**config.mk**
```make
export PLATFORM = asap7
export DESIGN_NAME = instr_issue_stall
export DESIGN_NICKNAME = d
export VERILOG_FILES = /design/src/rtl/instr_issue_stall.sv
export SDC_FILE = /design/constraint.sdc
export NUM_CORES = 1
export LEC_CHECK = 0
export BUFFER_PORTS_ARGS = -buffer_cell BUFx4_ASAP7_75t_R
export CAP_MARGIN = 20
export CORE_ASPECT_RATIO = 1.75
export CORE_UTILIZATION = 43
export CORNER = BC
export DETAILED_ROUTE_END_ITERATION = 6
export PLACE_DENSITY = 0.69
export SYNTH_ARGS = -nofsm -noshare
export SYNTH_HDL_FRONTEND = slang
export SYNTH_SLANG_ARGS = --single-unit
```
**constraint.sdc**
```tcl
# times in ps, capacitances in fF
create_clock -name clk -period 336 [get_ports clk]
set_clock_uncertainty 10 [all_clocks]
set_input_delay 67.2 -clock clk [delete_from_list [all_inputs] [get_ports clk]]
set_output_delay 67.2 -clock clk [all_outputs]
set_load 5 [all_outputs]
```
**src/rtl/instr_issue_stall.sv**
```systemverilog
// Issues a latched 8-instruction program one slot at a time, inserting noop bubbles for RAW hazards.
// Optional macro ISSUE_STALL_CNT_EN enables the stall_cnt bubble counter (tied to zero otherwise).
module instr_issue_stall #(
  parameter int STALL_DIST = 3,
  parameter int NUM_INSTR  = 8
) (
  input  logic        clk,
  input  logic        rst_n,
  input  logic        load,
  input  logic [63:0] prog_in,
  output logic [7:0]  instr_out,
  output logic        instr_valid,
  input  logic        instr_ready,
  output logic        bubble,
  output logic [2:0]  slot_idx,
  output logic        busy,
  output logic        done,
  output logic [7:0]  stall_cnt
);

  localparam int         HIST_LEN  = STALL_DIST - 1;
  localparam logic [2:0] LAST_SLOT = 3'(NUM_INSTR - 1);

  typedef enum logic [1:0] {IDLE = 2'd0, ISSUE = 2'd1, DONE = 2'd2} state_t;

  state_t          state_r, state_nxt_s;
  logic [63:0]     prog_r, prog_nxt_s;
  logic [2:0]      slot_r, slot_nxt_s;
  logic [1:0]      hist_vld_r, hist_vld_nxt_s;
  logic [1:0][2:0] hist_reg_r, hist_reg_nxt_s;
  logic [7:0]      instr_out_r;
  logic            instr_valid_r, bubble_r, busy_r, done_r;
  logic            accept_s, wr_vld_s, haz_s;
  logic [2:0]      wr_reg_s;
  logic [7:0]      cand_s;

  function automatic logic [7:0] slot_instr(input logic [63:0] prog, input logic [2:0] idx);
    logic [5:0] lsb;
    lsb = {3'd7 - idx, 3'b000};
    return prog[lsb +: 8];
  endfunction

  // lw (11) and add (01) write register A
  function automatic logic [3:0] write_reg(input logic [7:0] instr);
    logic wr;
    wr = (instr[7:6] == 2'b01) || (instr[7:6] == 2'b11);
    return {wr, instr[5:3]};
  endfunction

  function automatic logic raw_hazard(input logic [7:0] instr, input logic [1:0] vld,
                                      input logic [1:0][2:0] regs);
    logic rd_a, rd_b, hz;
    rd_a = (instr[7:6] == 2'b01) || (instr[7:6] == 2'b10);
    rd_b = (instr[7:6] != 2'b00);
    hz   = 1'b0;
    for (int i = 0; i < 2; i++) begin
      if ((i < HIST_LEN) && vld[i] &&
          ((rd_a && (instr[5:3] == regs[i])) || (rd_b && (instr[2:0] == regs[i])))) begin
        hz = 1'b1;
      end else begin
        hz = hz;
      end
    end
    return hz;
  endfunction

  assign accept_s             = instr_valid_r & instr_ready;
  assign {wr_vld_s, wr_reg_s} = write_reg(instr_out_r);

  // Next-state: load in IDLE, advance slot/history on accept in ISSUE, single DONE cycle
  always_comb begin
    state_nxt_s    = state_r;
    prog_nxt_s     = prog_r;
    slot_nxt_s     = slot_r;
    hist_vld_nxt_s = hist_vld_r;
    hist_reg_nxt_s = hist_reg_r;
    case (state_r)
      IDLE: begin
        if (load) begin
          state_nxt_s    = ISSUE;
          prog_nxt_s     = prog_in;
          slot_nxt_s     = 3'd0;
          hist_vld_nxt_s = 2'b00;
          hist_reg_nxt_s = 6'd0;
        end else begin
          state_nxt_s = IDLE;
        end
      end
      ISSUE: begin
        if (accept_s) begin
          // a bubble drives 8'h00, which decodes as no write
          hist_vld_nxt_s = {hist_vld_r[0], wr_vld_s};
          hist_reg_nxt_s = {hist_reg_r[0], wr_reg_s};
          if (bubble_r) begin
            state_nxt_s = ISSUE;
          end else begin
            slot_nxt_s  = slot_r + 3'd1;
            state_nxt_s = (slot_r == LAST_SLOT) ? DONE : ISSUE;
          end
        end else begin
          state_nxt_s = ISSUE;
        end
      end
      DONE:    state_nxt_s = IDLE;
      default: state_nxt_s = IDLE;
    endcase
  end

  // Outputs are precomputed from next state so they come straight from flops
  assign cand_s = slot_instr(prog_nxt_s, slot_nxt_s);
  assign haz_s  = raw_hazard(cand_s, hist_vld_nxt_s, hist_reg_nxt_s);

  // State, history and registered output flops
  always_ff @(posedge clk or negedge rst_n) begin
    if (!rst_n) begin
      state_r       <= IDLE;
      prog_r        <= 64'd0;
      slot_r        <= 3'd0;
      hist_vld_r    <= 2'b00;
      hist_reg_r    <= 6'd0;
      instr_out_r   <= 8'h00;
      instr_valid_r <= 1'b0;
      bubble_r      <= 1'b0;
      busy_r        <= 1'b0;
      done_r        <= 1'b0;
    end else begin
      state_r       <= state_nxt_s;
      prog_r        <= prog_nxt_s;
      slot_r        <= slot_nxt_s;
      hist_vld_r    <= hist_vld_nxt_s;
      hist_reg_r    <= hist_reg_nxt_s;
      instr_valid_r <= (state_nxt_s == ISSUE);
      busy_r        <= (state_nxt_s == ISSUE);
      done_r        <= (state_nxt_s == DONE);
      bubble_r      <= (state_nxt_s == ISSUE) && haz_s;
      instr_out_r   <= ((state_nxt_s == ISSUE) && !haz_s) ? cand_s : 8'h00;
    end
  end

`ifdef ISSUE_STALL_CNT_EN
  logic [7:0] stall_cnt_r;

  // Saturating count of accepted bubbles, cleared on program load
  always_ff @(posedge clk or negedge rst_n) begin
    if (!rst_n) begin
      stall_cnt_r <= 8'h00;
    end else if ((state_r == IDLE) && load) begin
      stall_cnt_r <= 8'h00;
    end else if (accept_s && bubble_r && (stall_cnt_r != 8'hFF)) begin
      stall_cnt_r <= stall_cnt_r + 8'h01;
    end else begin
      stall_cnt_r <= stall_cnt_r;
    end
  end

  assign stall_cnt = stall_cnt_r;
`else
  assign stall_cnt = 8'h00;
`endif

  assign instr_out   = instr_out_r;
  assign instr_valid = instr_valid_r;
  assign bubble      = bubble_r;
  assign slot_idx    = slot_r;
  assign busy        = busy_r;
  assign done        = done_r;

endmodule
```
**asap7_excerpts/config.mk**
```make
# From asap7/config.mk (excerpt)
# The design's config.mk overrides what is set with ?=.
export DONT_USE_CELLS          = *x1p*_ASAP7* *xp*_ASAP7*
export DONT_USE_CELLS          += SDF* ICG*
export PLACE_DENSITY ?= 0.60
export MIN_ROUTING_LAYER       ?= M2
export MIN_CLK_ROUTING_LAYER   ?= M4
export MAX_ROUTING_LAYER       ?= M7
```
**asap7_excerpts/tech.lef**
```lef
# From asap7/lef/asap7_tech_1x_201209.lef (excerpt)
LAYER M2
  TYPE ROUTING ;
  DIRECTION HORIZONTAL ;
  WIDTH 0.018 ;
  PITCH 0.045 0.036 ;
END M2
LAYER M3
  TYPE ROUTING ;
  DIRECTION VERTICAL ;
  PITCH 0.036 ;
  WIDTH 0.018 ;
END M3
LAYER M4
  TYPE ROUTING ;
  DIRECTION HORIZONTAL ;
  PITCH 0.048 ;
  WIDTH 0.024 ;
END M4
LAYER M5
  TYPE ROUTING ;
  DIRECTION VERTICAL ;
  PITCH 0.048 ;
  WIDTH 0.024 ;
END M5
LAYER M6
  TYPE ROUTING ;
  DIRECTION HORIZONTAL ;
  PITCH 0.064 ;
  WIDTH 0.032 ;
END M6
LAYER M7
  TYPE ROUTING ;
  DIRECTION VERTICAL ;
  PITCH 0.064 ;
  WIDTH 0.032 ;
  TYPE ROUTING ;
  DIRECTION VERTICAL ;
END M7
# From asap7/lef/asap7sc7p5t_28_R_1x_220121a.lef (excerpt)
SITE asap7sc7p5t
  CLASS CORE ;
  SIZE 0.054 BY 0.270 ;
END asap7sc7p5t
```
**asap7_excerpts/setRC.tcl**
```tcl
# From asap7/setRC.tcl (excerpt)
# kohm/um and fF/um, for estimates until the routed wires are extracted.
set_layer_rc -layer M2 -resistance 4.62311E-02 -capacitance 1.84542E-01
set_layer_rc -layer M3 -resistance 3.63251E-02 -capacitance 1.53955E-01
set_layer_rc -layer M4 -resistance 2.03083E-02 -capacitance 1.89434E-01
set_layer_rc -layer M5 -resistance 1.93005E-02 -capacitance 1.71593E-01
set_layer_rc -layer M6 -resistance 1.18619E-02 -capacitance 1.76146E-01
set_layer_rc -layer M7 -resistance 1.25311E-02 -capacitance 1.47030E-01
set_wire_rc -signal -resistance 3.23151E-02 -capacitance 1.73323E-01
set_wire_rc -clock -resistance 5.13971E-02 -capacitance 1.44549E-01
```
**asap7_excerpts/cells.lib**
```liberty
/* Parts of the Liberty data used for synthesis and timing (excerpt, values as in the source). It
   holds, for a selection of cell families, the type with the most total area after synthesis of run
   1. It also covers part of the worst setup path after layout of run 1. Some of that path's arcs
   have their delay table, with only the index points near the path's slews and loads. Where several
   tables fit an arc's edges, the slowest sets its delay; tables that set no delay on this path are
   left out. Further tables are examples, with their first few index points only. Units and nominal
   conditions, the same in each file, are given once. Everything else is left out. */
/* asap7/lib/NLDM/asap7sc7p5t_AO_RVT_FF_nldm_211120.lib.gz */
library (asap7sc7p5t_AO_RVT_FF_nldm_211120) {
  delay_model : table_lookup;
  capacitive_load_unit (1,ff);
  leakage_power_unit : "1pW";
  time_unit : "1ps";
  voltage_unit : "1V";
  nom_temperature : 0;
  nom_voltage : 0.77;
  operating_conditions (PVT_0P77V_0C) {
    process : 1;
    temperature : 0;
    voltage : 0.77;
  }
  lu_table_template (delay_template_7x7_x1) {
    variable_1 : input_net_transition;
    variable_2 : total_output_net_capacitance;
  }
  cell (AOI21x1_ASAP7_75t_R) {
    area : 0.11664;
    leakage_power () {
      value : 80.7926;
    }
    pin (Y) {
      direction : output;
      function : "(!A1 * !B) + (!A2 * !B)";
    }
    pin (A1) {
      direction : input;
      capacitance : 1.23979;
    }
    pin (A2) {
      direction : input;
      capacitance : 1.08977;
    }
    pin (B) {
      direction : input;
      capacitance : 1.24162;
    }
  }
  cell (AOI221x1_ASAP7_75t_R) {
    area : 0.20412;
    pin (Y) {
      direction : output;
      function : "(!A1 * !B1 * !C) + (!A1 * !B2 * !C) + (!A2 * !B1 * !C) + (!A2 * !B2 * !C)";
      timing () {
        related_pin : "C";
        timing_sense : negative_unate;
        timing_type : combinational;
        when : "(A1 * !A2 * B1 * !B2)";
        cell_fall (delay_template_7x7_x1) {
          index_1 ("10, 20");
          index_2 ("2.88, 5.76");
          values ( \
            "17.3485, 27.5456", \
            "20.4388, 30.5601" \
          );
        }
      }
    }
    pin (A1) {
      direction : input;
      capacitance : 0.975663;
    }
    pin (A2) {
      direction : input;
      capacitance : 0.929709;
    }
    pin (B1) {
      direction : input;
      capacitance : 0.978058;
    }
    pin (B2) {
      direction : input;
      capacitance : 0.937198;
    }
    pin (C) {
      direction : input;
      capacitance : 0.953341;
    }
  }
}
/* asap7/lib/NLDM/asap7sc7p5t_INVBUF_RVT_FF_nldm_220122.lib.gz */
library (asap7sc7p5t_INVBUF_RVT_FF_nldm_211120) {
  lu_table_template (delay_template_7x7_x1) {
    variable_1 : input_net_transition;
    variable_2 : total_output_net_capacitance;
  }
  cell (BUFx4f_ASAP7_75t_R) {
    area : 0.11664;
    pin (Y) {
      direction : output;
      function : "A";
      timing () {
        related_pin : "A";
        timing_sense : positive_unate;
        timing_type : combinational;
        cell_fall (delay_template_7x7_x1) {
          index_1 ("20, 40");
          index_2 ("5.76, 11.52");
          values ( \
            "19.7144, 23.497", \
            "24.4244, 28.3201" \
          );
        }
      }
    }
    pin (A) {
      direction : input;
      capacitance : 1.08995;
    }
  }
}
/* asap7/lib/NLDM/asap7sc7p5t_OA_RVT_FF_nldm_211120.lib.gz */
library (asap7sc7p5t_OA_RVT_FF_nldm_211120) {
  lu_table_template (delay_template_7x7_x1) {
    variable_1 : input_net_transition;
    variable_2 : total_output_net_capacitance;
  }
  cell (OA21x2_ASAP7_75t_R) {
    area : 0.10206;
    leakage_power () {
      value : 118.393;
    }
    pin (Y) {
      direction : output;
      function : "(A1 * B) + (A2 * B)";
    }
    pin (A1) {
      direction : input;
      capacitance : 0.618357;
    }
    pin (A2) {
      direction : input;
      capacitance : 0.64849;
    }
    pin (B) {
      direction : input;
      capacitance : 0.636321;
    }
  }
  cell (OA22x2_ASAP7_75t_R) {
    area : 0.1458;
    pin (Y) {
      direction : output;
      function : "(A1 * B1) + (A1 * B2) + (A2 * B1) + (A2 * B2)";
      timing () {
        related_pin : "B2";
        timing_sense : positive_unate;
        timing_type : combinational;
        when : "(A1 * !A2 * !B1)";
        cell_fall (delay_template_7x7_x1) {
          index_1 ("5, 10, 20");
          index_2 ("11.52, 23.04");
          values ( \
            "33.0299, 46.7605", \
            "34.4566, 48.1846", \
            "37.6477, 51.3892" \
          );
        }
      }
    }
    pin (A1) {
      direction : input;
      capacitance : 0.610814;
    }
    pin (A2) {
      direction : input;
      capacitance : 0.649591;
    }
    pin (B1) {
      direction : input;
      capacitance : 0.563203;
    }
    pin (B2) {
      direction : input;
      capacitance : 0.618206;
    }
  }
}
/* asap7/lib/NLDM/asap7sc7p5t_SIMPLE_RVT_FF_nldm_211120.lib.gz */
library (asap7sc7p5t_SIMPLE_RVT_FF_nldm_250407) {
  lu_table_template (delay_template_7x7) {
    variable_1 : input_net_transition;
    variable_2 : total_output_net_capacitance;
  }
  power_lut_template (power_template_7x7) {
    variable_1 : input_transition_time;
    variable_2 : total_output_net_capacitance;
  }
  cell (AND2x2_ASAP7_75t_R) {
    area : 0.08748;
    cell_leakage_power : 91.3895;
    leakage_power () {
      value : 91.3895;
    }
    pin (Y) {
      direction : output;
      function : "(A * B)";
    }
    pin (A) {
      direction : input;
      capacitance : 0.565527;
    }
    pin (B) {
      direction : input;
      capacitance : 0.577011;
    }
  }
  cell (NAND2x1_ASAP7_75t_R) {
    area : 0.08748;
    cell_leakage_power : 73.0228;
    leakage_power () {
      value : 73.0228;
    }
    pin (Y) {
      direction : output;
      function : "(!A) + (!B)";
      internal_power () {
        related_pin : "B";
        rise_power (power_template_7x7) {
          index_1 ("5, 10");
          index_2 ("0.72, 1.44, 2.88");
          values ( \
            "0.258992, 0.283162, 0.305277", \
            "0.236216, 0.257186, 0.281577" \
          );
        }
      }
    }
    pin (A) {
      direction : input;
      capacitance : 1.07898;
    }
    pin (B) {
      direction : input;
      capacitance : 1.08055;
    }
  }
  cell (OR4x1_ASAP7_75t_R) {
    area : 0.10206;
    pin (Y) {
      direction : output;
      function : "(A) + (B) + (C) + (D)";
      timing () {
        related_pin : "B";
        timing_sense : positive_unate;
        timing_type : combinational;
        cell_rise (delay_template_7x7) {
          index_1 ("5, 10, 20");
          index_2 ("1.44, 2.88");
          values ( \
            "12.6655, 16.5722", \
            "14.1579, 18.0768", \
            "16.3854, 20.3366" \
          );
        }
      }
    }
    pin (A) {
      direction : input;
      capacitance : 0.65693;
    }
    pin (B) {
      direction : input;
      capacitance : 0.613645;
    }
    pin (C) {
      direction : input;
      capacitance : 0.612334;
    }
    pin (D) {
      direction : input;
      capacitance : 0.630443;
    }
  }
  cell (XOR2x2_ASAP7_75t_R) {
    area : 0.16038;
    pin (Y) {
      direction : output;
      function : "(A * !B) + (!A * B)";
      timing () {
        related_pin : "B";
        timing_sense : non_unate;
        timing_type : combinational;
        cell_rise (delay_template_7x7) {
          index_1 ("40, 80, 160");
          index_2 ("1.44, 2.88, 5.76");
          values ( \
            "32.7811, 35.3928, 39.8584", \
            "39.2371, 41.8523, 46.3264", \
            "48.7828, 51.403, 55.8866" \
          );
        }
      }
    }
    pin (A) {
      direction : input;
      capacitance : 0.995826;
    }
    pin (B) {
      direction : input;
      capacitance : 1.08174;
    }
  }
}
/* asap7/lib/NLDM/asap7sc7p5t_SEQ_RVT_FF_nldm_220123.lib */
library (asap7sc7p5t_SEQ_RVT_FF_nldm_220123) {
  power_lut_template (passive_power_template_7x1) {
    variable_1 : input_transition_time;
  }
  cell (DFFASRHQNx1_ASAP7_75t_R) {
    area : 0.37908;
    leakage_power () {
      value : 190.671;
    }
    pin (QN) {
      direction : output;
      function : "IQN";
    }
    pin (CLK) {
      direction : input;
      capacitance : 0.503152;
      internal_power () {
        when : "(!D * !RESETN * !SETN * !QN)";
        rise_power (passive_power_template_7x1) {
          index_1 ("5, 10");
          values ( \
            "0.3345, 0.32966" \
          );
        }
      }
    }
    pin (D) {
      direction : input;
      capacitance : 0.623429;
    }
    pin (RESETN) {
      direction : input;
      capacitance : 0.802909;
    }
    pin (SETN) {
      direction : input;
      capacitance : 1.16446;
    }
    ff (IQN,IQNN) {
      clear : "!SETN";
      clocked_on : "CLK";
      next_state : "!D";
      preset : "!RESETN";
    }
  }
}
```
======== Cells and area after synthesis of run 1, for the excerpt's cell types ========
instances and area
  library cell                   count  total area (um^2)
  DFFASRHQNx1                    86     32.601
  NAND2x1                        101    8.835
  OA21x2                         65     6.634
  AOI21x1                        18     2.100
  AND2x2                         21     1.837
  XOR2x2                         8      1.283
  AOI221x1                       6      1.225
  OA22x2                         5      0.729
  OR4x1                          5      0.510
  BUFx4f                         3      0.350
  types not in the excerpt (29)  104    10.600
  total                          422    66.704

======== Worst setup path after layout of run 1, arc by arc ========
With extracted wires. A load is pins plus wire; the timer also models wire resistance, so a delay can differ from the table's value at that load.
start of the path
  path type ............................... reg2reg
  launch clock arrival .................... 48.3 ps
arcs
  library cell  arc      transitions  wire delay to the input (ps)  input transition (ps)  output load (fF)  cell delay (ps)
  DFFASRHQNx1   CLK->QN  rise->rise   0.0                           19.2                   1.39              44.2
  BUFx6f        A->Y     rise->rise   0.1                           17.9                   7.73              16.9
  AND4x1        D->Y     rise->rise   1.5                           12.8                   1.48              25.4
  AOI21x1       B->Y     rise->fall   0.1                           15.4                   0.90              7.9
  OA22x2        B2->Y    fall->fall   0.1                           11.6                   12.63             34.8
  BUFx4f        A->Y     fall->fall   3.0                           39.4                   8.79              26.0
  NAND2x1       A->Y     fall->rise   0.8                           16.2                   0.80              11.4
  AO33x2        B1->Y    rise->rise   0.1                           12.0                   1.01              22.2
  AOI221x1      C->Y     rise->fall   0.1                           10.1                   3.46              19.2
  XOR2x2        B->Y     fall->rise   0.6                           44.6                   0.78              32.3
  OR4x1         B->Y     rise->rise   0.1                           7.4                    1.87              14.5
  AO21x2        A2->Y    rise->rise   0.1                           14.0                   3.99              21.6
  AND4x2        D->Y     rise->rise   0.5                           16.6                   1.02              26.6
at the end point
  arrival ................................. 358.5 ps
  required time ........................... 359.9 ps
  setup slack ............................. 1.4 ps

==> flow_metrics.py, run 1 <==
metrics = {
    "placement": {
        "place_hpwl_mm": 1.070,
        "place.gp.congestion": 0.5525,
        "port_buffers": 82,
        "post_dp_cell_area_um2": 82.41,
    },
    "synthesis": {
        "synth-xor-area-share_pct": 3.148,
        "synthAdderAreaFrac_pct": 0,
        "synth_top_area_cell": "DFFASRHQNx1",
        "synth_area_um2": 66.70,
        "syn_avg_cell_area_um2": 0.1581,
        "synth_compound_area_share_pct": 20.96,
        "syn_inst": 422,
        "synth_top_area_share_pct": 48.87,
        "synth_area_leaders": "DFFASRHQNx1, NAND2x1, OA21x2",
        "synth_comb_area_leader": "compound AO/OA/AOI/OAI gates",
        "netlist-cell-type-count": 39,
        "yosysWarningCount": 1,
        "synth-seq-cells": 86,
        "ys_seq_area_share_pct": 48.87,
        "synthSimpleGateAreaFrac_pct": 19.78,
    },
    "finish": {
        "fillers": 805,
        "design_area_um2": 85.03,
        "final_layout_size_suffix_gt1_share_pct": 43.46,
        "post-route-util_pct": 56.18,
        "area_growth_pct": 27.47,
        "antennaDiodeCount": 0,
        "layout_commonest_cell": "NAND2x1",
        "fin_nets": 676,
        "final_cell_mix": "NAND2x1, BUFx4, DFFASRHQNx1, TIEHIx1, OA21x2",
    },
    "worst_setup_path": {
        "crit_chain": "BUFx6f -> AND4x1 -> AOI21x1 -> OA22x2 -> BUFx4f -> NAND2x1 -> AO33x2 -> AOI221x1 -> XOR2x2 -> OR4x1 -> AO21x2 -> AND4x2",
        "critPathMaxStageDelay_ps": 44,
        "critPathMaxFanout": 8,
        "crit_type": "reg2reg",
        "critical-path-slowest-cell": "DFFASRHQNx1",
        "cp.arrival_ps": 359,
        "worstSetupStartpointType": "flip-flop",
        "crit_required_ps": 360,
        "cp-end-kind": "flip-flop",
    },
    "route": {
        "firstDrtPassIters": 3,
        "viasPerCell": 6.279,
        "vias": 4596,
        "ant_nets": 0,
        "drc": 0,
        "routed_wl_mm": 1.399,
        "drtIter0Drc": 82,
        "wl_per_cell_um": 1.911,
    },
    "clock_network": {
        "htree_levels": 3,
        "clock_latency_ps": 48,
        "clk_pin_slew_worst_paths_ps": 19,
        "numCtsBuffers": 9,
        "cts_buffer_depth": 2,
        "clockRootBuffer": "BUFx4",
        "holdBufCountCts": 0,
        "cts_num_sinks": 86,
        "cts_tree": "done",
    },
    "hold_path": {
        "hold_path.class": "in2async",
    },
    "global_route": {
        "grt_overflow": 0,
        "grt_pass1_wl_mm": 2.195,
        "grtUsageTotal_pct": 8.113,
        "grt_max_degree": 87,
        "grt_pass1_vias": 4365,
    },
    "die": {
        "ios": 91,
        "die_y_um": 18.48,
        "core-area_um2": 151.3,
        "die-area_um2": 210.9,
        "floorplan.initialDensity_pct": 44.08,
        "rows": 60,
        "die_w_um": 11.42,
    },
    "timing": {
        "grt_setup_unrepaired": "yes",
        "slew_headroom_pct": 31.65,
        "final.min_clock_period_ps": 334.6,
        "timing.fmax_mhz": 2989,
        "setup_viol": 0,
        "hold_violations": 0,
        "worst_pin_slew_ps": 218.7,
        "finalMaxSlewViolations": 0,
        "period_share_pct": 99.59,
    },
    "pwr": {
        "ir_drop_uv": 7262,
        "power_density_nw_per_um2": 32690,
        "power_leakage_uw": 0.04447,
    },
    "status": {
        "status": "complete, no violations",
    },
    "flow_run": {
        "cap_violations": 0,
    },
}
-- final timing paths --
check	from	endpoint	slack [ps]	cells after the start
worst max-delay path	done$_DFF_PN0_	instr_out[5]$_DFF_PN0_	1	12
worst min-delay path	rst_n	prog_r[38]$_DFF_PN0_	17	1
worst max register to register	done$_DFF_PN0_	instr_out[5]$_DFF_PN0_	1	12
worst min register to register	hist_reg_r[4]$_DFF_PN0_	hist_reg_r[4]$_DFF_PN0_	31	1
max in group asynchronous	rst_n	prog_r[17]$_DFF_PN0_	233	1
min in group clk	prog_in[10]	prog_r[10]$_DFF_PN0_	28	2
-- cell families after synthesis --
| logic type | Yosys count |
|---|---|
| compound gates | 117 |
| xor+xnor | 13 |
| buf+inv | 58 |
| flops | 86 |
| other cells | 2 |
| simple gates | 146 |
-- synth_stat cells --
cell type,number
AND4x2,5
BUFx4f,3
OA31x2,1
BUFx3,9
NOR2x1,4
TIEHIx1,1
AOI21x1,18
AO33x2,8
BUFx6f,5
AND3x1,3
AO221x1,2
NAND2x1,101
AND3x2,4
TIELOx1,1
OAI21x1,1
INVx2,3
OA21x2,65
BUFx2,16
AOI221x1,6
INVx3,2
INVx6,1
AO21x1,3
DFFASRHQNx1,86
AO22x1,1
OAI22x1,4
INVx1,17
NOR2x2,1
AO211x2,1
AND4x1,1
OR4x1,5
AOI211x1,1
OA211x2,1
AND2x2,21
XOR2x2,8
OA22x2,5
BUFx12f,2
XNOR2x2,4
NAND3x1,1
XNOR2x1,1
-- repair_timing --
action                                 CTS  global route
setup endpoints to repair                8             8
setup buffers                            0             2
endpoints found under the hold margin    0             0
resized for setup                        3             7
cloned                                   0             5
pin swaps                                0             7
-- flip-flops by register name, indices dropped and copies added (netlist names) --
name and cells:
done 1, prog_r 64, slot_idx 3, bubble 1, instr_out 8, hist_vld_r 2
busy 1, hist_reg_r 6
-- power by group --
part	internal, uW	leakage (uW)	switching (uW)
sequential	676	0.0104	91.5
clock	127	0.00148	129
combinational	920	0.0326	835
total	1720	0.0445	1060
-- layer usage --
layer | vias to the layer above | global-route usage (%) | wire length (um) | part of all wire (%)
M3 | 274 | 17.85 | 768 | 55
M4 | 62 | 2.090 | 103 | 7.4
M7 | - | 0 | 0 | 0
M2 | 2572 | 16.50 | 465 | 33
M6 | 0 | 0 | 0 | 0
M1 | 1688 | - | - | -
M5 | 0 | 3.062 | 61 | 4.4
-- cell type report --
cell class | instances | area [um^2] | share of cell area, %
Sequential cell | 86 | 32.60 | 38.34
Multi-Input combinational cell | 278 | 29.64 | 34.86
Timing Repair Buffer | 115 | 12.07 | 14.20
Tie cell | 94 | 4.112 | 4.835
Tap cell | 120 | 3.499 | 4.115
Clock buffer | 13 | 1.677 | 1.972
Inverter | 23 | 1.181 | 1.389
Clock inverter | 2 | 0.1604 | 0.1886
Timing Repair inverter | 1 | 0.08748 | 0.1029
-- stage by stage --
step / cells / setup WS (ps) / setup TNS (ps) / total power (uW) / hold WS (ps)
after floorplan: 514 / 5.480 / 0 / 2237 / 28.21
after global routing: 732 / -2.569 / -8.986 / 2866 / 20.43
after CTS: 725 / 6.709 / 0 / 2746 / 26.90
after global placement: 710 / -21.01 / -183.5 / 2478 / 30.88
after detailed placement: 710 / -27.37 / -233.4 / 2492 / 31.08
final: 732 / 1.389 / 0 / 2780 / 16.95
-- worst max-delay path, delay by kind of cell, from the launching register on --
kind                      cells  cell delay, ps
AOI/OAI and AO/OA             5             106
DFF                           1              44
xor gates and xnor gates      1              32
and+or+nand+nor               4              78
buffers and inverters         2              43
(Power assumes the default switching activity.)
==> run 2, diff against run 1 <==
- BUFFER_PORTS_ARGS: -buffer_cell BUFx4_ASAP7_75t_R -> not set
- DONT_BUFFER_PORTS: not set -> 1
- PLACE_DENSITY: 0.69 -> 0.63
==> flow_metrics.py, run 2 (synthesized netlist as in run 1, its figures left out) <==
metrics = {
    "global_route": {
        "grt_pass1_wl_mm": 2.119,
        "grt_max_degree": 87,
        "grtUsageTotal_pct": 7.969,
        "grt_overflow": 0,
        "grt_pass1_vias": 3976,
    },
    "pwr": {
        "ir_drop_uv": 8794,
        "power_leakage_uw": 0.04008,
        "power_density_nw_per_um2": 35170,
    },
    "placement": {
        "pre_cts_ws_ps": -7.040,
        "place.gp.congestion": 0.5464,
        "place_hpwl_mm": 1.086,
        "port_buffers": 0,
    },
    "clock_network": {
        "clockRootBuffer": "BUFx4",
        "clk_pin_slew_worst_paths_ps": 21,
        "cts_buffer_depth": 2,
        "numCtsBuffers": 9,
        "cts_tree": "done",
        "htree_levels": 3,
        "clock_latency_ps": 49,
        "cts_num_sinks": 86,
    },
    "route": {
        "drtIter0Drc": 116,
        "viasPerCell": 6.440,
        "vias": 4289,
        "drc": 0,
        "ant_nets": 0,
        "wl_per_cell_um": 2.125,
        "firstDrtPassIters": 4,
        "routed_wl_mm": 1.415,
    },
    "finish": {
        "final_cell_mix": "NAND2x1, DFFASRHQNx1, TIEHIx1",
        "antennaDiodeCount": 0,
        "top_register": "prog_r",
        "area_growth_pct": 17.11,
        "layout_commonest_cell": "NAND2x1",
        "final_layout_size_suffix_gt1_share_pct": 36.26,
        "fillers": 821,
        "post-route-util_pct": 51.62,
        "fin_nets": 609,
        "largest_reg_flops": 64,
    },
    "die": {
        "floorplan.initialDensity_pct": 44.08,
        "die-area_um2": 210.9,
        "rows": 60,
        "ios": 91,
        "core-area_um2": 151.3,
        "die_w_um": 11.42,
        "die_y_um": 18.48,
    },
    "status": {
        "status": "complete, no violations",
    },
    "timing": {
        "timing.fmax_mhz": 3022,
        "worst_slack_ps": 5.120,
        "period_share_pct": 98.48,
        "worst_pin_slew_ps": 114.1,
        "final.min_clock_period_ps": 330.9,
        "grt_setup_unrepaired": "no",
        "finalMaxSlewViolations": 0,
        "tns_ps": 0,
        "slew_headroom_pct": 64.34,
        "setup_viol": 0,
        "hold_violations": 0,
    },
    "hold_path": {
        "hold_path.class": "in2reg",
        "holdPathStages": 1,
    },
    "worst_setup_path": {
        "crit_type": "reg2reg",
        "worstSetupStartpointType": "flip-flop",
        "critPathMaxFanout": 14,
        "ff2ff_path_depth": 13,
        "crit_required_ps": 360,
        "cp-end-kind": "flip-flop",
        "cp.arrival_ps": 355,
    },
    "flow_run": {
        "cap_violations": 0,
    },
}
[run 2: changes by cell type in the layout (fill, tap and decap cells not counted), sizes merged]
cell and delta:
INV +3, BUF -69
[run 2: report_power, final]
group	internal (uW)	total (uW)	switching (uW)	leakage [uW]
Combinational	893	1740	844	0.0283
Sequential	675	766	91.7	0.0104
Clock	109	244	136	0.00137
Total	1680	2750	1070	0.0401
[run 2: final timing paths]
kind | start | endpoint | slack [ps]
worst max-delay path | busy$_DFF_PN0_ | instr_out[3]$_DFF_PN0_ | 5
max in group asynchronous | rst_n | prog_r[33]$_DFF_PN0_ | 267
min in group asynchronous | rst_n | instr_out[7]$_DFF_PN0_ | 14
worst max register to register | busy$_DFF_PN0_ | instr_out[3]$_DFF_PN0_ | 5
worst min register to register | hist_reg_r[4]$_DFF_PN0_ | hist_reg_r[4]$_DFF_PN0_ | 31
worst min-delay path | prog_in[15] | prog_r[15]$_DFF_PN0_ | 9
[run 2: per-layer routing]
layer	wire, um	vias up	track usage (%)	share of wire [%]
M7	0	-	0	0
M6	0	2	0	0
M5	96	4	4.248	6.8
M4	104	81	1.959	7.3
M3	757	258	17.09	53
M2	456	2389	15.66	32
M1	-	1555	-	-
[run 2: stage by stage]
| stage | cell area, um^2 | total power, uW | cells | hold slack (ps) |
|---|---|---|---|---|
| final | 78.12 | 2747 | 666 | 9.435 |
| after global routing | 78.12 | 2835 | 666 | 5.436 |
| after CTS | 76.69 | 2681 | 651 | 8.583 |
| after detailed placement | 74.74 | 2427 | 634 | 31.18 |
| after global placement | 74.74 | 2416 | 634 | 30.23 |
| after floorplan | 70.73 | 2237 | 514 | 28.21 |
[run 2: worst max-delay path, cell delays in order (launching register included)]
cell and delay (ps):
DFFASRHQNx1 50, BUFx3 21, NAND3x2 10, BUFx6f 18, BUFx3 22, NAND2x1 8, OA21x2 19, NAND2x1 7
AO33x2 31, AOI221x1 20, XOR2x2 31, OR4x1 15, AO21x2 21, AND4x2 26
[run 2: final cells by class]
type | instances | area [um^2] | share of cell area [%]
flip-flops and latches | 86 | 32.60 | 41.73
multi-input cells | 278 | 29.61 | 37.91
inverters | 23 | 1.181 | 1.512
clock inverters | 4 | 0.3499 | 0.4479
well taps | 120 | 3.499 | 4.479
tie cells | 94 | 4.112 | 5.263
repair inverters | 2 | 0.1750 | 0.2240
repair buffers | 47 | 5.190 | 6.644
clock buffers | 12 | 1.400 | 1.792
[run 2: timing repair]
action	4_1_cts	5_1_grt
pin swaps	0	4
setup endpoints to repair	7	7
hold endpoints to repair	86	0
hold buffers	1	0
setup buffers	0	8
gates cloned	0	7
==> run 3, diff against run 2 <==
- PLACE_DENSITY: 0.63 -> 0.61
- RECOVER_POWER: not set -> 100
- clock period: 336 -> 370 ps (I/O delays scaled with it)
==> flow_metrics.py, run 3 (synthesized netlist as in run 1, its figures left out) <==
metrics = {
    "route": {
        "vias": 4119,
        "viasPerCell": 6.517,
        "routedLengthm2_um": 475,
        "m4WireLength_um": 96,
        "drc": 0,
        "wl_m3_um": 728,
        "ant_nets": 0,
        "routed_wl_mm": 1.386,
        "wl_per_cell_um": 2.193,
        "firstDrtPassIters": 4,
        "drtIter0Drc": 154,
    },
    "pwr": {
        "p_sw_uw": 917.9,
        "pwr-share-seq_pct": 29.7,
        "power_leakage_uw": 0.03513,
        "swShare_pct": 39.28,
        "p_comb_share_pct": 60.5,
        "ir_drop_uv": 7233,
        "internal_power_uw": 1419,
        "pwr-share-clk_pct": 9.8,
        "power_density_nw_per_um2": 31510,
    },
    "global_route": {
        "grt_pass1_vias": 3895,
        "grt_overflow": 0,
        "grt_pass1_wl_mm": 2.120,
        "grtUsageTotal_pct": 8.007,
        "grt_max_degree": 70,
    },
    "worst_setup_path": {
        "crit_required_ps": 395,
        "rrSetupSlack_ps": 14,
        "cp-end-kind": "flip-flop",
        "ff2ff_path_depth": 11,
        "critPathMaxFanout": 17,
        "crit_type": "reg2reg",
        "worstSetupStartpointType": "flip-flop",
        "timing.rr.start": "busy$_DFF_PN0_",
        "r2r_end": "instr_out[5]$_DFF_PN0_",
        "cp.arrival_ps": 381,
    },
    "clock_network": {
        "clk_pin_slew_worst_paths_ps": 20,
        "cts_tree": "done",
        "htree_levels": 3,
        "cts_resized": 0,
        "clock_latency_ps": 49,
        "cts_buffer_depth": 2,
        "clockRootBuffer": "BUFx4",
        "cts_num_sinks": 86,
        "numCtsBuffers": 9,
    },
    "timing": {
        "period_share_pct": 96.15,
        "hold_violations": 0,
        "setup_viol": 0,
        "final.min_clock_period_ps": 355.7,
        "timing.fmax_mhz": 2811,
        "slew_headroom_pct": 69.60,
        "worst_pin_slew_ps": 97.27,
        "grt_setup_unrepaired": "no",
        "tns_ps": 0,
        "finalMaxSlewViolations": 0,
    },
    "finish": {
        "final_layout_size_suffix_gt1_share_pct": 31.64,
        "fin_nets": 577,
        "top_register": "prog_r",
        "multi_input_area_um2": 29.41,
        "fillers": 777,
        "antennaDiodeCount": 0,
        "regArea_um2": 32.60,
        "area_growth_pct": 11.17,
        "layout_commonest_cell": "NAND2x1",
        "final_cell_mix": "NAND2x1, DFFASRHQNx1, TIEHIx1",
        "layout.cells.non_filler": 632,
        "post-route-util_pct": 49.00,
        "largest_reg_flops": 64,
    },
    "die": {
        "core-area_um2": 151.3,
        "ios": 91,
        "die_w_um": 11.42,
        "floorplan.initialDensity_pct": 44.08,
        "die-area_um2": 210.9,
        "die_y_um": 18.48,
        "rows": 60,
    },
    "placement": {
        "place.gp.congestion": 0.5260,
        "port_buffers": 0,
        "place_hpwl_mm": 1.052,
        "dp_cells": 615,
    },
    "hold_path": {
        "hold_path.class": "in2async",
    },
    "status": {
        "status": "complete, no violations",
    },
    "flow_run": {
        "cap_violations": 0,
    },
}
run 3: cell count changes in the layout (fill, tap and decap cells not counted):
cell / previous run / this run
BUFx3: 29 / 3
BUFx6f: 17 / 3
BUFx2: 1 / 13
AO21x2: 2 / 0
INVx1: 17 / 19
INVx2: 3 / 1
INVx4: 4 / 2
BUFx12: 1 / 2
BUFx8: 2 / 1
INVx3: 3 / 2
INVx5: 1 / 0
run 3: worst max-delay path by stage:
stage                               from                     end  slack (ps)  cells after the start
after floorplan              instr_ready        bubble$_DFF_PN0_          33                     12
after global placement       instr_ready  instr_out[7]$_DFF_PN0_          11                     10
after detailed placement     instr_ready  instr_out[5]$_DFF_PN0_          10                     10
after CTS                 done$_DFF_PN0_  instr_out[4]$_DFF_PN0_          11                     10
after global routing      busy$_DFF_PN0_  instr_out[4]$_DFF_PN0_           6                     11
final                     busy$_DFF_PN0_  instr_out[5]$_DFF_PN0_          14                     11
run 3: power groups by stage:
stage	logic (uW)	registers (uW)	clock network, uW
floorplan	1330	698	0
global placement	1400	713	0
detailed placement	1410	714	0
CTS	1420	704	230
global route	1470	703	240
finish	1410	695	228
run 3: final cells by class:
| type | instances | area share [%] |
|---|---|---|
| sequential | 86 | 43.96 |
| multi-input combinational | 276 | 39.66 |
| tie | 94 | 5.545 |
| tap | 120 | 4.719 |
| timing repair buffer | 19 | 2.222 |
| clock buffer | 12 | 2.104 |
| inverter | 23 | 1.553 |
| clock inverter | 2 | 0.2359 |
run 3: critical path, stage by stage, from the launching register on:
cell and delay (ps):
DFFASRHQNx1 40, BUFx2 26, NAND3x2 26, BUFx2 38
OA21x2 27, NAND2x1 8, AO33x2 29, AOI221x1 21
XOR2x2 33, OR4x1 12, AO21x1 30, AND4x2 29
run 3: timing repair:
action,4_1_cts,5_1_grt
setup buffers,0,2
hold buffers,1,0
endpoints found under the setup margin,0,7
hold endpoints to repair,18,0
run 3: routing by layer:
| metal | track usage, % | vias up | share of wire (%) |
|---|---|---|---|
| M7 | 0 | - | 0 |
| M6 | 0 | 0 | 0 |
| M5 | 3.597 | 0 | 6.2 |
| M4 | 2.221 | 74 | 6.9 |
| M3 | 17.11 | 212 | 53 |
| M2 | 16.23 | 2348 | 34 |
| M1 | - | 1485 | - |
run 3: stage by stage:
stage | instance area [um^2] | setup WS (ps) | hold WS [ps] | power [uW]
CTS | 74.24 | 10.93 | 2.065 | 2351
floorplan | 70.73 | 32.68 | 28.21 | 2031
finish | 74.15 | 14.26 | 3.062 | 2337
global route | 74.15 | 5.907 | 2.932 | 2416
global placement | 72.43 | 11.44 | 30.98 | 2116
detailed placement | 72.43 | 9.567 | 31.12 | 2127
